`config.mk`:
```
export PLATFORM = asap7
export DESIGN_NAME = sdram_arbiter
export DESIGN_NICKNAME = d
export VERILOG_FILES = /design/src/rtl/sdram_pkg.sv /design/src/rtl/sdram_arbiter_rr.sv /design/src/rtl/sdram_arbiter.sv
export SDC_FILE = /design/constraint.sdc
export NUM_CORES = 1
export LEC_CHECK = 0
export ABC_AREA = 1
export BUFFER_PORTS_ARGS = -buffer_cell BUFx2_ASAP7_75t_R
export CAP_MARGIN = 20
export CELL_PAD_IN_SITES_DETAIL_PLACEMENT = 0
export CELL_PAD_IN_SITES_GLOBAL_PLACEMENT = 1
export CORE_ASPECT_RATIO = 1.4
export CORE_MARGIN = 1.2
export CORE_UTILIZATION = 27
export CORNER = BC
export CTS_CLUSTER_SIZE = 30
export DETAILED_ROUTE_END_ITERATION = 10
export PLACE_DENSITY_LB_ADDON = 0.1
export SYNTH_ARGS = -nofsm -noshare
export SYNTH_HDL_FRONTEND = slang
export SYNTH_SLANG_ARGS = --single-unit
```
`constraint.sdc`:
```
# times in ps, capacitances in fF
create_clock -name clk -period 207 [get_ports clk]
set_clock_uncertainty 20 [all_clocks]
set_input_delay 10.35 -clock clk [delete_from_list [all_inputs] [get_ports clk]]
set_output_delay 10.35 -clock clk [all_outputs]
set_load 10 [all_outputs]
```
`src/rtl/sdram_pkg.sv`:
```
// SDRC command encodings shared with the burst caches, plus arbiter state codes.
package sdram_pkg;

  localparam logic [2:0] CmdRefresh  = 3'b001;
  localparam logic [2:0] CmdActivate = 3'b011;
  localparam logic [2:0] CmdWrite    = 3'b100;
  localparam logic [2:0] CmdRead     = 3'b101;

  typedef logic [2:0] arb_state_t;

  localparam arb_state_t StWaitInit    = 3'd0;
  localparam arb_state_t StIdle        = 3'd1;
  localparam arb_state_t StGranted     = 3'd2;
  localparam arb_state_t StRefreshCmd  = 3'd3;
  localparam arb_state_t StRefreshAck  = 3'd4;
  localparam arb_state_t StRefreshWait = 3'd5;

endpackage

```
`src/rtl/sdram_arbiter_rr.sv`:
```
// Combinational round-robin picker: first requester strictly after last_gnt_i,
// wrapping around, returned both one-hot and as an index.
module rr_arbiter #(
  parameter int NumPorts = 2
) (
  input  logic [NumPorts-1:0]         req_i,
  input  logic [$clog2(NumPorts)-1:0] last_gnt_i,
  output logic [NumPorts-1:0]         gnt_o,
  output logic [$clog2(NumPorts)-1:0] gnt_idx_o
);

  localparam int IdxW = $clog2(NumPorts);

  always_comb begin
    logic            found;
    logic [IdxW-1:0] idx;
    found     = 1'b0;
    idx       = '0;
    gnt_o     = '0;
    gnt_idx_o = last_gnt_i;
    for (int off = 1; off <= NumPorts; off++) begin
      idx = IdxW'((int'(last_gnt_i) + off) % NumPorts);
      if (!found && req_i[idx]) begin
        found      = 1'b1;
        gnt_o[idx] = 1'b1;
        gnt_idx_o  = idx;
      end
    end
  end

endmodule

```
`src/rtl/sdram_arbiter.sv`:
```
// Shares one SDRC command port between NumPorts burst caches: whole-transaction
// round-robin grants plus periodic auto-refresh that wins over new grants.
module sdram_arbiter
  import sdram_pkg::*;
#(
  parameter int NumPorts          = 2,
  parameter int RefreshInterval   = 780,
  parameter int RefreshWaitCycles = 8
) (
  input  logic                   clk,
  input  logic                   rst_n,
  input  logic [NumPorts-1:0]    req,
  output logic [NumPorts-1:0]    gnt,
  input  logic [NumPorts-1:0]    p_cmd_en,
  input  logic [NumPorts*3-1:0]  p_cmd,
  input  logic [NumPorts*21-1:0] p_addr,
  input  logic [NumPorts*32-1:0] p_data,
  input  logic [NumPorts*8-1:0]  p_data_len,
  output logic [NumPorts-1:0]    p_cmd_ack,
  output logic [31:0]            p_data_out,
  output logic                   p_init_done,
  output logic                   I_sdrc_cmd_en,
  output logic [2:0]             I_sdrc_cmd,
  output logic [20:0]            I_sdrc_addr,
  output logic [31:0]            I_sdrc_data,
  output logic [7:0]             I_sdrc_data_len,
  input  logic [31:0]            O_sdrc_data,
  input  logic                   O_sdrc_init_done,
  input  logic                   O_sdrc_cmd_ack,
  output logic                   refresh_overrun
);

  localparam int IdxW  = $clog2(NumPorts);
  localparam int RcntW = $clog2(RefreshInterval);
  localparam int WcntW = $clog2(RefreshWaitCycles + 1);
  localparam logic [RcntW-1:0] RcntMax  = RcntW'(RefreshInterval - 1);
  localparam logic [WcntW-1:0] WaitLoad = WcntW'(RefreshWaitCycles);

  arb_state_t          state_q, state_d;
  logic [NumPorts-1:0] gnt_q, gnt_d;
  logic [IdxW-1:0]     last_gnt_q, last_gnt_d;
  logic [RcntW-1:0]    rcnt_q, rcnt_d;
  logic [WcntW-1:0]    wcnt_q, wcnt_d;
  logic                init_seen_q;
  logic                pending_q, pending_d;
  logic                overrun_q, overrun_d;

  logic [NumPorts-1:0] rr_gnt;
  logic [IdxW-1:0]     rr_idx;
  logic                cnt_en, wrap;

  rr_arbiter #(.NumPorts(NumPorts)) u_rr (
    .req_i      (req),
    .last_gnt_i (last_gnt_q),
    .gnt_o      (rr_gnt),
    .gnt_idx_o  (rr_idx)
  );

  // The refresh timer starts on the very cycle init_done is first seen.
  assign cnt_en = init_seen_q | O_sdrc_init_done;
  assign wrap   = cnt_en && (rcnt_q == RcntMax);

  always_comb begin
    rcnt_d = rcnt_q;
    if (cnt_en) rcnt_d = wrap ? '0 : rcnt_q + 1'b1;
  end

  always_comb begin
    state_d    = state_q;
    gnt_d      = gnt_q;
    last_gnt_d = last_gnt_q;
    wcnt_d     = wcnt_q;
    pending_d  = pending_q | wrap;
    overrun_d  = overrun_q | (wrap & pending_q);
    case (state_q)
      StWaitInit: if (O_sdrc_init_done) state_d = StIdle;
      StIdle: begin
        if (pending_q) begin
          state_d = StRefreshCmd;
        end else if (|req) begin
          gnt_d      = rr_gnt;
          last_gnt_d = rr_idx;
          state_d    = StGranted;
        end
      end
      StGranted: begin
        if ((req & gnt_q) == '0) begin
          gnt_d   = '0;
          state_d = StIdle;
        end
      end
      StRefreshCmd: state_d = StRefreshAck;
      StRefreshAck: begin
        if (O_sdrc_cmd_ack) begin
          wcnt_d  = WaitLoad;
          state_d = StRefreshWait;
        end
      end
      StRefreshWait: begin
        // A wrap landing on the exit cycle is a fresh request and must survive.
        if (wcnt_q <= WcntW'(1)) begin
          pending_d = wrap;
          state_d   = StIdle;
        end else begin
          wcnt_d = wcnt_q - 1'b1;
        end
      end
      default: begin
        gnt_d   = '0;
        state_d = StWaitInit;
      end
    endcase
  end

  always_ff @(posedge clk or negedge rst_n) begin
    if (!rst_n) begin
      state_q     <= StWaitInit;
      gnt_q       <= '0;
      last_gnt_q  <= IdxW'(NumPorts - 1);
      rcnt_q      <= '0;
      wcnt_q      <= '0;
      init_seen_q <= 1'b0;
      pending_q   <= 1'b0;
      overrun_q   <= 1'b0;
    end else begin
      state_q     <= state_d;
      gnt_q       <= gnt_d;
      last_gnt_q  <= last_gnt_d;
      rcnt_q      <= rcnt_d;
      wcnt_q      <= wcnt_d;
      init_seen_q <= init_seen_q | O_sdrc_init_done;
      pending_q   <= pending_d;
      overrun_q   <= overrun_d;
    end
  end

  always_comb begin
    I_sdrc_cmd_en   = 1'b0;
    I_sdrc_cmd      = '0;
    I_sdrc_addr     = '0;
    I_sdrc_data     = '0;
    I_sdrc_data_len = '0;
    if (state_q == StRefreshCmd) begin
      I_sdrc_cmd_en = 1'b1;
      I_sdrc_cmd    = CmdRefresh;
    end
    for (int i = 0; i < NumPorts; i++) begin
      if (gnt_q[i]) begin
        I_sdrc_cmd_en   = p_cmd_en[i];
        I_sdrc_cmd      = p_cmd[i*3 +: 3];
        I_sdrc_addr     = p_addr[i*21 +: 21];
        I_sdrc_data     = p_data[i*32 +: 32];
        I_sdrc_data_len = p_data_len[i*8 +: 8];
      end
    end
  end

  for (genvar gi = 0; gi < NumPorts; gi++) begin : g_ack
    assign p_cmd_ack[gi] = O_sdrc_cmd_ack & gnt_q[gi];
  end

  assign gnt             = gnt_q;
  assign p_data_out      = O_sdrc_data;
  assign p_init_done     = O_sdrc_init_done;
  assign refresh_overrun = overrun_q;

endmodule

```
### After elaboration in Yosys (flattened, before gate mapping)

Cells that the tools add are included.

| storage, ports and cells | value |
|---|---|
| register bits | 23 |
| input bits | 168 |
| output and inout port bits | 103 |
| word-level logic and storage cells | 98 |

| cells by class | value |
|---|---|
| add/sub/neg operators | 4 |
| order comparisons | 5 |
| equal/unequal tests | 14 |
| muxes and demuxes | 42 |
| bitwise gates (word level) | 10 |
| reductions and logical operators | 15 |

Operators with widths:

| operator | number |
|---|---|
| 32-bit 2-to-1 mux | 2 |
| 21-bit 2-to-1 mux | 2 |
| 3-bit 2-to-1 mux | 8 |
| 3-bit case mux with 6 select lines | 1 |
| 8-bit 2-to-1 mux | 2 |
| 1-bit 2-to-1 mux | 15 |
| 2-bit != test, second input constant | 7 |
| 10-bit by 1-bit adder with 10-bit output, second input constant | 1 |
| 10-bit equality test, second input constant | 1 |
| 10-bit 2-to-1 mux | 1 |
| 2-bit 2-to-1 mux | 5 |
| 4-bit 2-to-1 mux | 2 |
| 4-bit case mux with 2 select lines | 1 |
| 4-bit AND reduction | 2 |
| 3-bit by 2-bit equality test with 1-bit output, second input constant | 2 |
| 3-bit equality test, second input constant | 2 |
| 2-bit case mux with 3 select lines | 1 |
| 5-bit AND reduction | 1 |
| 4-bit by 1-bit less-or-equal comparator with 1-bit output, second input constant | 1 |
| 1-bit logical AND | 4 |
| 1-bit by 2-bit less-than comparator with 1-bit output, second input constant | 2 |
| 2-bit nonzero test | 2 |
| 4-bit OR reduction | 1 |
| 4-bit by 1-bit subtractor with 4-bit output, second input constant | 1 |
| other kinds (15) | 23 |

### Longest topological paths before layout

Gate-level depths: netlist of run 1.

| depth | value |
|---|---|
| depth after elaboration | 11 |
| depth in mapped cells | 9 |
| depth with buffers taken out | 8 |

### Modules after synthesis

From an unflattened synthesis of run 1, not the netlist that was laid out.

| unflattened totals | value |
|---|---|
| cell total of the unflattened synthesis | 289 |
| area, all modules | 36.450 um^2 |

Modules (own cells, without submodules):

| module | instances | cells an instance | area each (um^2) | sequential area each (um^2) |
|---|---|---|---|---|
| sdram_arbiter | 1 | 281 | 35.677 | 8.719 |
| rr_arbiter | 1 | 8 | 0.773 | 0.000 |

### Least setup slack after synthesis of run 1

OpenSTA, ideal clock, no wires.

| timing | value |
|---|---|
| kind | register to output |
| from | reg gnt_q[1] (netlist: gnt[1]) |
| to | out I_sdrc_addr[0] |
| arrival | 167.2 ps |
| data required time | 176.6 ps |
| setup slack | 9.5 ps |
| cell stages (with the launch flop) | 6 |
| path buffers | 2 |
| cell sequence | DFFASRHQNx1 > INVx2 > NOR2x1 > BUFx2 > BUFx2 > AO22x1 |

| on the way | value |
|---|---|
| cells in the longest elaborated chain, start to end | 1 |

Ends and longest elaborated chain:

| element | RTL line | text |
|---|---|---|
| start: declaration | sdram_arbiter.sv:40 | `logic [NumPorts-1:0] gnt_q, gnt_d;` |
| start signal: assignment | sdram_arbiter.sv:127 | `gnt_q <= gnt_d;` |
| 21-bit 2-to-1 mux | sdram_arbiter.sv:148 | `if (gnt_q[i]) begin` |
| end: declaration | sdram_arbiter.sv:24 | `output logic [20:0] I_sdrc_addr,` |

Every way passes these cells.

### Worst setup path in the final report of run 1

| timing | value |
|---|---|
| from | reg gnt_q[1] (netlist: gnt[1]) |
| to | out I_sdrc_addr[15] |

Same word-level chain as after synthesis.

==> results of run 1 <==
[repair_timing]
item | 4_1_cts | 5_1_grt
hold endpoints to repair | 34 | 0
hold buffers | 16 | 0
endpoints found under the setup margin | 65 | 70
resized for setup | 214 | 19
setup buffers | 8 | 5
gates cloned | 2 | 6
pin swaps | 3 | 9
[how the worst max path moves through the flow]
stage,startpoint,end,slack (ps),depth (start not counted)
floorplan,gnt[1],I_sdrc_addr[0],9,5
global placement,state_q[2],I_sdrc_cmd_en,15,7
detailed placement,state_q[2],I_sdrc_cmd_en,15,7
CTS,gnt[1],I_sdrc_data[29],-11,5
global route,gnt[1],I_sdrc_data[5],-18,5
finish,gnt[1],I_sdrc_addr[15],-11,5
[cells by family after synthesis]
family,count (synthesis),share of synthesized area
compound gates,91,0.3078
xor+xnor,5,0.02201
buf+inv,79,0.1561
flops,23,0.2351
other cells,1,0.001179
simple gates,89,0.2779
[power by group through the flow]
| stage | logic, uW | clock network, uW | registers, uW |
|---|---|---|---|
| final | 2140 | 94.0 | 217 |
| after global routing | 2200 | 101 | 220 |
| after CTS | 2050 | 97.2 | 218 |
| after detailed placement | 1660 | 0 | 224 |
| after global placement | 1670 | 0 | 224 |
| after floorplan | 1410 | 0 | 221 |
[registers in the layout, summed over array words and instances, names as in the netlist]
name,cells
init_seen_q,1
last_gnt_q,1
state_q,3
gnt,2
refresh_overrun,1
pending_q,1
wcnt_q,4
rcnt_q,10
[area by class of cell]
type                    count  area share
flip-flops and latches     23      0.1417
inverters                  26     0.02275
multi-input cells         186      0.3745
clock buffers               4    0.006163
well taps                 100     0.04740
repair buffers            254      0.3911
tie cells                  23     0.01635
[stage by stage]
stage | hold WS, ps | worst slack (ps) | cell area, um2 | power (uW)
after global routing | 0.9197 | -18.21 | 61.51 | 2523
after global placement | 0.9052 | 15.06 | 52.79 | 1892
after floorplan | -35.44 | 9.460 | 38.05 | 1627
final | 0.9026 | -11.29 | 61.51 | 2451
after detailed placement | 0.9052 | 14.89 | 52.79 | 1883
after CTS | 0.9052 | -11.06 | 60.19 | 2368
[cells in the final DEF (no fill, tap or decap), types with 2 or more instances in the layout]
cell	n
AND2x2	4
AND3x1	5
AND4x1	2
AO21x1	9
AO22x1	43
AO22x2	20
AOI21x1	4
AOI22x1	2
BUFx2	159
BUFx3	22
BUFx4	3
BUFx4f	6
BUFx6f	68
DFFASRHQNx1	23
INVx1	16
INVx2	7
INVx4	2
NAND2x1	18
NAND2x2	15
NAND3x1	5
NOR2x1	22
NOR2x2	11
OA21x2	2
OAI21x1	9
OR4x1	3
TIEHIx1	23
XOR2x2	4
[critical path: cells and delay by family, from the launching register on]
family / cells / cell delay [ps]
simple gates: 1 / 19
compound gates: 1 / 22
flops: 1 / 47
buf+inv: 3 / 56
[routing by layer]
metal  wire length, um  vias up  part of all wire  global-route usage
M1                   -     1396                 -                   -
M2                 447     1845              0.33              0.1609
M3                 558      240              0.42              0.1393
M4                 214      109              0.16             0.03559
M5                 110       28             0.082             0.03566
M6                   4        0            0.0030            0.005138
M7                   0        -                 0                   0
==> results.cfg, run 1 <==
[pwr]
switching_power_uw = 1344
p_clk_frac = 0.038
seqPwrFrac = 0.088
ir_drop_v = 0.01071
p_leak_uw = 0.03653
p_sw_frac = 0.5485
internal-power_uw = 1106
power_density_nw_per_um2 = 39840
combPwrFrac = 0.873

[die]
die_x_um = 12.31
start_util = 0.2796
rows = 50
die_area_um2 = 200.2
ios = 271
core-area_um2 = 132.7
die_y_um = 16.27

[sta]
drv_slew = 0
fin_crit_sh = 1.055
fin_tns_setup_ps = -604.1
fmax_ghz = 4.581
grt_setup_unrepaired = true
max_slew.worst_pin.slew_ps = 81.07
hold_viol_final = 0
setup-violations-final = 65
finalCriticalPeriod_ps = 218.3
setup_ws_ps = -11.29
slew_headroom = 0.7466

[placed_design]
dp_hpwl_um = 1051
gp_congestion = 0.5170
dp.cells = 575
port_buffers = 206

[clock_tree]
clock_latency_ps = 41
htreeDepth = 1
clockBufferDepth = 2
clkTransAtPathRegs_ps = 19
cts_tree = done
numCtsBuffers = 3
clock_sinks = 23
cts_root_buf = BUFx4

[critical_path]
crit_slowest_cell = DFFASRHQNx1
crit_path_start_kind = flop
cpMostUsedCell = BUFx6f
max_stage_delay_ps = 47
crit_path_max_fanout = 8
cp_data_required_time_ps = 177
r2r-start = state_q[0]
cp-end-kind = output pin
ff2ff_path_depth = 9
arrival_ps = 188
r2r_end = gnt[1]
crit_chain = INVx2 -> NOR2x2 -> BUFx6f -> AO22x1 -> BUFx6f
r2r_slack_ps = 7
crit_type = flop to output pin

[routing]
num_vias = 3618
vias_per_cell = 5.873
routed_wirelength_um = 1335
first_pass_iters = 2
wl_per_cell_um = 2.167
drt_iter0_markers = 31
drc = 0
postRouteAntennaNets = 0

[logic_synthesis]
synth.most_common_cell = AO22x1
synth_top_cell_by_area = DFFASRHQNx1
yosys_register_bits = 23
synth.top_cells.by_area = DFFASRHQNx1, AO22x1, BUFx2, NAND2x2, NOR2x1
synthTopCellsByCount = AO22x1, BUFx2, DFFASRHQNx1, NOR2x1, NAND2x1
synth_top_cell_area_share = 0.2351
synth_area_per_cell_um2 = 0.1288
synthCells = 288
async_reset_ff_frac = 1.000
ys_types = 34
synth_area_um2 = 37.09
seq_area_frac_synth = 0.2351
yosys_warnings = 1
synthFlopType = DFFASRHQNx1

[grt]
grt_pass1_wl_um = 1934
grtUsageTotal = 0.07606
grt_pass1_vias = 3404
grt_remaining_overflow = 0
grt_max_degree = 38

[finish]
final_nets = 685
area.growth.synth_to_final_pct = 65.84
antenna_cells = 0
seq_area_um2 = 8.719
drive_above_1_share = 0.6395
fillers = 695
final_cells = 616
fin_util = 0.4636
multiInputGateArea_um2 = 23.04

[run_status]
violations = setup timing
outcome = finished with violations

[hold_path]
hold_class = input port to output pin
worstHoldEndpoint = p_data_out[17]
hold_depth = 0
worstHoldStart = O_sdrc_data[17]

[run]
drv_cap = 0
(Power assumes the default switching activity.)
==> inputs of run 2 (changes only) <==
Settings changed: GPL_TIMING_DRIVEN set to 1, RECOVER_POWER set to 100.
==> results.cfg, run 2 (synthesized netlist as in run 1, its figures left out) <==
[die]
die_y_um = 16.27
die_x_um = 12.31
start_util = 0.2796
die_area_um2 = 200.2
core-area_um2 = 132.7
ios = 271
rows = 50

[sta]
hold_viol_final = 0
finalCriticalPeriod_ps = 218.4
setup-violations-final = 65
drv_slew = 0
fin_crit_sh = 1.055
slew_headroom = 0.7472
max_slew.worst_pin.slew_ps = 80.91
fmax_ghz = 4.580
setup_ws_ps = -11.36
grt_setup_unrepaired = true
fin_tns_setup_ps = -603.4

[pwr]
p_sw_frac = 0.5488
combPwrFrac = 0.873
seqPwrFrac = 0.089
switching_power_uw = 1335
p_clk_frac = 0.039
p_leak_uw = 0.03603
totalPowerFinal_uw = 2432
power_density_nw_per_um2 = 39890
internal-power_uw = 1097
ir_drop_v = 0.01062

[run_status]
outcome = finished with violations
violations = setup timing

[routing]
wl_per_cell_um = 2.174
dr_wl_m3_um = 558
vias_per_cell = 5.885
drc = 0
postRouteAntennaNets = 0
wl_m4_um = 214
first_pass_iters = 2
routed_wirelength_um = 1339
wl_m2_um = 451
drt_iter0_markers = 35
routed.top_layer = M6
num_vias = 3625

[finish]
area.growth.synth_to_final_pct = 64.38
antenna_cells = 0
seq_area_um2 = 8.719
multiInputGateArea_um2 = 22.61
regMostFlops = rcnt_q
reg_top3 = rcnt_q: 10 flops, wcnt_q: 4 flops, state_q: 3 flops
final_nets = 685
fin_area_um2 = 60.97
largest_reg_flops = 10
drive_above_1_share = 0.6298
layout_commonest_cell = BUFx2
fillers = 700
layout_common_cells = BUFx2, BUFx6f, AO22x1

[placed_design]
port_buffers = 206
post_dp_cell_area_um2 = 52.79
gp_congestion = 0.5170
dp_hpwl_um = 1051

[critical_path]
max_stage_delay_ps = 47
crit_chain = INVx2 -> NOR2x2 -> BUFx6f -> AO22x1 -> BUFx6f
crit_path_max_fanout = 8
cp-end-kind = output pin
cp_data_required_time_ps = 177
cpMostUsedCell = BUFx6f
crit_type = flop to output pin
crit_buf_inv = 3
cp_top_family = buffers and inverters
crit_slowest_cell = DFFASRHQNx1
arrival_ps = 188
crit_path_start_kind = flop

[clock_tree]
clock_sinks = 23
clockBufferDepth = 2
cts_root_buf = BUFx4
numCtsBuffers = 3
clock_latency_ps = 41
clkTransAtPathRegs_ps = 19
cts_tree = done
htreeDepth = 1

[grt]
grt_pass1_vias = 3404
grt_remaining_overflow = 0
grt_pass1_wl_um = 1934
grt_max_degree = 38
grtUsageTotal = 0.07606

[run]
drv_cap = 0

[hold_path]
hold_class = input port to output pin
==> run 2: timing repair <==
item,4_1_cts,5_1_grt
setup endpoints to repair,65,70
hold endpoints to repair,34,0
hold buffers,16,0
resized for setup,214,19
gates cloned,2,6
setup buffers,8,5
pin swaps,3,9
==> run 2: final timing paths <==
check                                start               to  slack, ps  cells after the start
max in group asynchronous            rst_n       last_gnt_q        120                      5
min in group asynchronous            rst_n       state_q[2]          2                      5
hold reg to reg            refresh_overrun  refresh_overrun         17                      1
setup reg to reg                state_q[1]       state_q[0]          1                      8
hold / removal             O_sdrc_data[17]   p_data_out[17]        0.9                      0
setup / recovery                    gnt[1]  I_sdrc_addr[15]        -11                      5
==> run 2: metal layers <==
layer / up-vias / GRT usage
M1: 1397 / -
M2: 1845 / 0.1609
M3: 246 / 0.1393
M4: 109 / 0.03559
M5: 28 / 0.03566
M6: 0 / 0.005138
M7: - / 0
==> run 2: layout make-up <==
class                      instances  area share
timing repair buffer             254      0.3931
multi-input combinational        186      0.3709
sequential                        23      0.1430
tap                              100     0.04782
inverter                          26     0.02248
tie                               23     0.01650
clock buffer                       4    0.006217
==> run 2: worst reg2reg max path, stage by stage, from the launching register on <==
cell and delay, ps:
DFFASRHQNx1 45, BUFx3 27, INVx2 21, NOR3x1 23
NAND2x2 19, NAND2x2 9, NOR2x2 12, NAND3x1 13
NAND2x2 9
==> run 2: power groups by stage <==
stage / clock network (uW) / logic [uW] / registers (uW)
2_1_floorplan: 0 / 1410 / 221
3_3_place_gp: 0 / 1670 / 224
3_5_place_dp: 0 / 1660 / 224
4_1_cts: 97.2 / 2050 / 218
5_1_grt: 101 / 2180 / 219
6_report: 93.9 / 2120 / 216
==> run 2: metrics by stage <==
stage               std cells  utilization  setup WS (ps)  hold WS, ps
floorplan                 310            -          9.460       -35.44
global placement          575       0.3979          15.06       0.9052
detailed placement        575       0.3979          14.89       0.9052
CTS                       605       0.4536         -11.06       0.9052
global route              616       0.4596         -18.21       0.9197
finish                    616       0.4596         -11.36       0.9026
==> inputs of run 3 (changes only) <==
Settings changed: HOLD_SLACK_MARGIN set to 15.0, SETUP_SLACK_MARGIN set to 40.0.
==> results.cfg, run 3 (synthesized netlist as in run 1, its figures left out) <==
[run_status]
outcome = finished with violations
violations = setup timing

[routing]
drt_iter0_markers = 37
routed_wirelength_um = 1374
drc = 0
first_pass_iters = 3
wl_per_cell_um = 2.104
vias_per_cell = 5.827
num_vias = 3805
postRouteAntennaNets = 0

[sta]
hold-worst-slack_ps = 17.09
finalCriticalPeriod_ps = 219.4
fin_tns_setup_ps = -496.0
grt_setup_unrepaired = true
setup_ws_ps = -12.35
slew_headroom = 0.7410
hold_viol_final = 0
drv_slew = 0
fmax_ghz = 4.559
fin_crit_sh = 1.060
max_slew.worst_pin.slew_ps = 82.88
setup-violations-final = 70

[die]
rows = 50
die_x_um = 12.31
die_y_um = 16.27
core-area_um2 = 132.7
start_util = 0.2796
die_area_um2 = 200.2
ios = 271

[grt]
grt_max_degree = 42
grtUsageTotal = 0.07812
grt_pass1_vias = 3713
grt_pass1_wl_um = 2002
grt_remaining_overflow = 0

[critical_path]
max_stage_delay_ps = 48
r2r-start = state_q[2]
crit_path_max_fanout = 17
crit_end = I_sdrc_addr[8]
arrival_ps = 189
crit_start = gnt[1]
ff2ff_path_depth = 9
cp.depth = 5
crit_chain = INVx2 -> NOR2x2 -> BUFx10 -> AO22x2 -> BUFx3
cp_top_family = buffers and inverters
r2r_slack_ps = -9
crit_slowest_cell = DFFASRHQNx1
crit_type = flop to output pin
cp_data_required_time_ps = 177
crit_path_start_kind = flop
crit_buf_inv = 3
cp-end-kind = output pin
r2r_end = gnt[0]

[clock_tree]
htreeDepth = 1
clock_sinks = 23
clockBufferDepth = 2
clkTransAtPathRegs_ps = 19
numCtsBuffers = 3
cts_tree = done
clock_latency_ps = 40
cts_root_buf = BUFx4

[hold_path]
hold_class = input port to flop
hold_depth = 7

[run]
drv_cap = 0

[pwr]
power_density_nw_per_um2 = 38220
p_leak_uw = 0.03834
ir_drop_v = 0.01165

[finish]
area.growth.synth_to_final_pct = 70.52
regMostFlops = rcnt_q
layout_commonest_cell = BUFx2
antenna_cells = 0
layout_common_cells = BUFx2, BUFx3, AO22x2
fillers = 726
drive_above_1_share = 0.7432
largest_reg_flops = 10
reg_top3 = rcnt_q: 10 flops, wcnt_q: 4 flops, state_q: 3 flops
final_nets = 722

[placed_design]
gp_congestion = 0.5318
port_buffers = 206
dp_hpwl_um = 1028
-- run 3: cell types whose count changed in the layout (fill, tap and decap cells not counted), moves of 3 or more --
cell / change
AO22x1: -43
AO22x2: +43
BUFx3: +43
BUFx6f: -37
BUFx2: +32
BUFx4f: -6
BUFx12f: +3
-- run 3: worst min path at each step --
stage | startpoint | endpoint | slack [ps]
2_1_floorplan | rst_n | last_gnt_q | -35
5_1_grt | O_sdrc_init_done | state_q[0] | 19
6_report | O_sdrc_init_done | state_q[2] | 17
3_5_place_dp | O_sdrc_data[0] | p_data_out[0] | 0.9
3_3_place_gp | O_sdrc_data[0] | p_data_out[0] | 0.9
4_1_cts | rst_n | rcnt_q[7] | 16
-- run 3: where the power goes --
part / internal (uW) / switching (uW)
registers: 180 / 34.5
clock network: 41.2 / 52.2
logic: 831 / 1280
total: 1050 / 1360
-- run 3: layout make-up --
class                           instances  area, um2  share of cell area
Timing Repair Buffer                  292      25.28              0.3997
Multi-Input combinational cell        185      23.53              0.3721
Sequential cell                        23      8.719              0.1379
Tap cell                              100      2.916             0.04610
Inverter                               26      1.414             0.02236
Tie cell                               23      1.006             0.01591
Clock buffer                            4     0.3791            0.005994
-- run 3: metal layers --
| layer | wire length, um | GRT usage |
|---|---|---|
| M2 | 488 | 0.1707 |
| M3 | 549 | 0.1384 |
| M4 | 196 | 0.03139 |
| M5 | 139 | 0.04559 |
| M6 | 0 | 0 |
| M7 | 0 | 0 |
-- run 3: worst reg2reg max path, delay by kind of cell (launching register included) --
kind	cells	stage delay [ps]
buf+inv	3	48
simple gates	4	56
compound gates	2	25
flops	1	54
-- run 3: timing repair --
| item | in CTS | in global routing |
|---|---|---|
| setup endpoints to repair | 86 | 86 |
| pin swaps | 5 | 9 |
| hold endpoints to repair | 74 | 1 |
| setup buffers | 10 | 10 |
| resized for setup | 119 | 31 |
| hold buffers | 50 | 1 |
| cloned | 2 | 0 |
-- run 3: metrics by stage --
| stage | utilization | setup slack, ps | cell area (um2) | total power [uW] | instances |
|---|---|---|---|---|---|
| floorplan | - | 14.29 | 39.63 | 1764 | 310 |
| global placement | 0.4070 | 8.387 | 54.00 | 1986 | 576 |
| detailed placement | 0.4070 | 5.359 | 54.00 | 1983 | 576 |
| CTS | 0.4659 | -12.86 | 61.82 | 2371 | 642 |
| global route | 0.4767 | -19.47 | 63.25 | 2492 | 653 |
| finish | 0.4767 | -12.35 | 63.25 | 2417 | 653 |
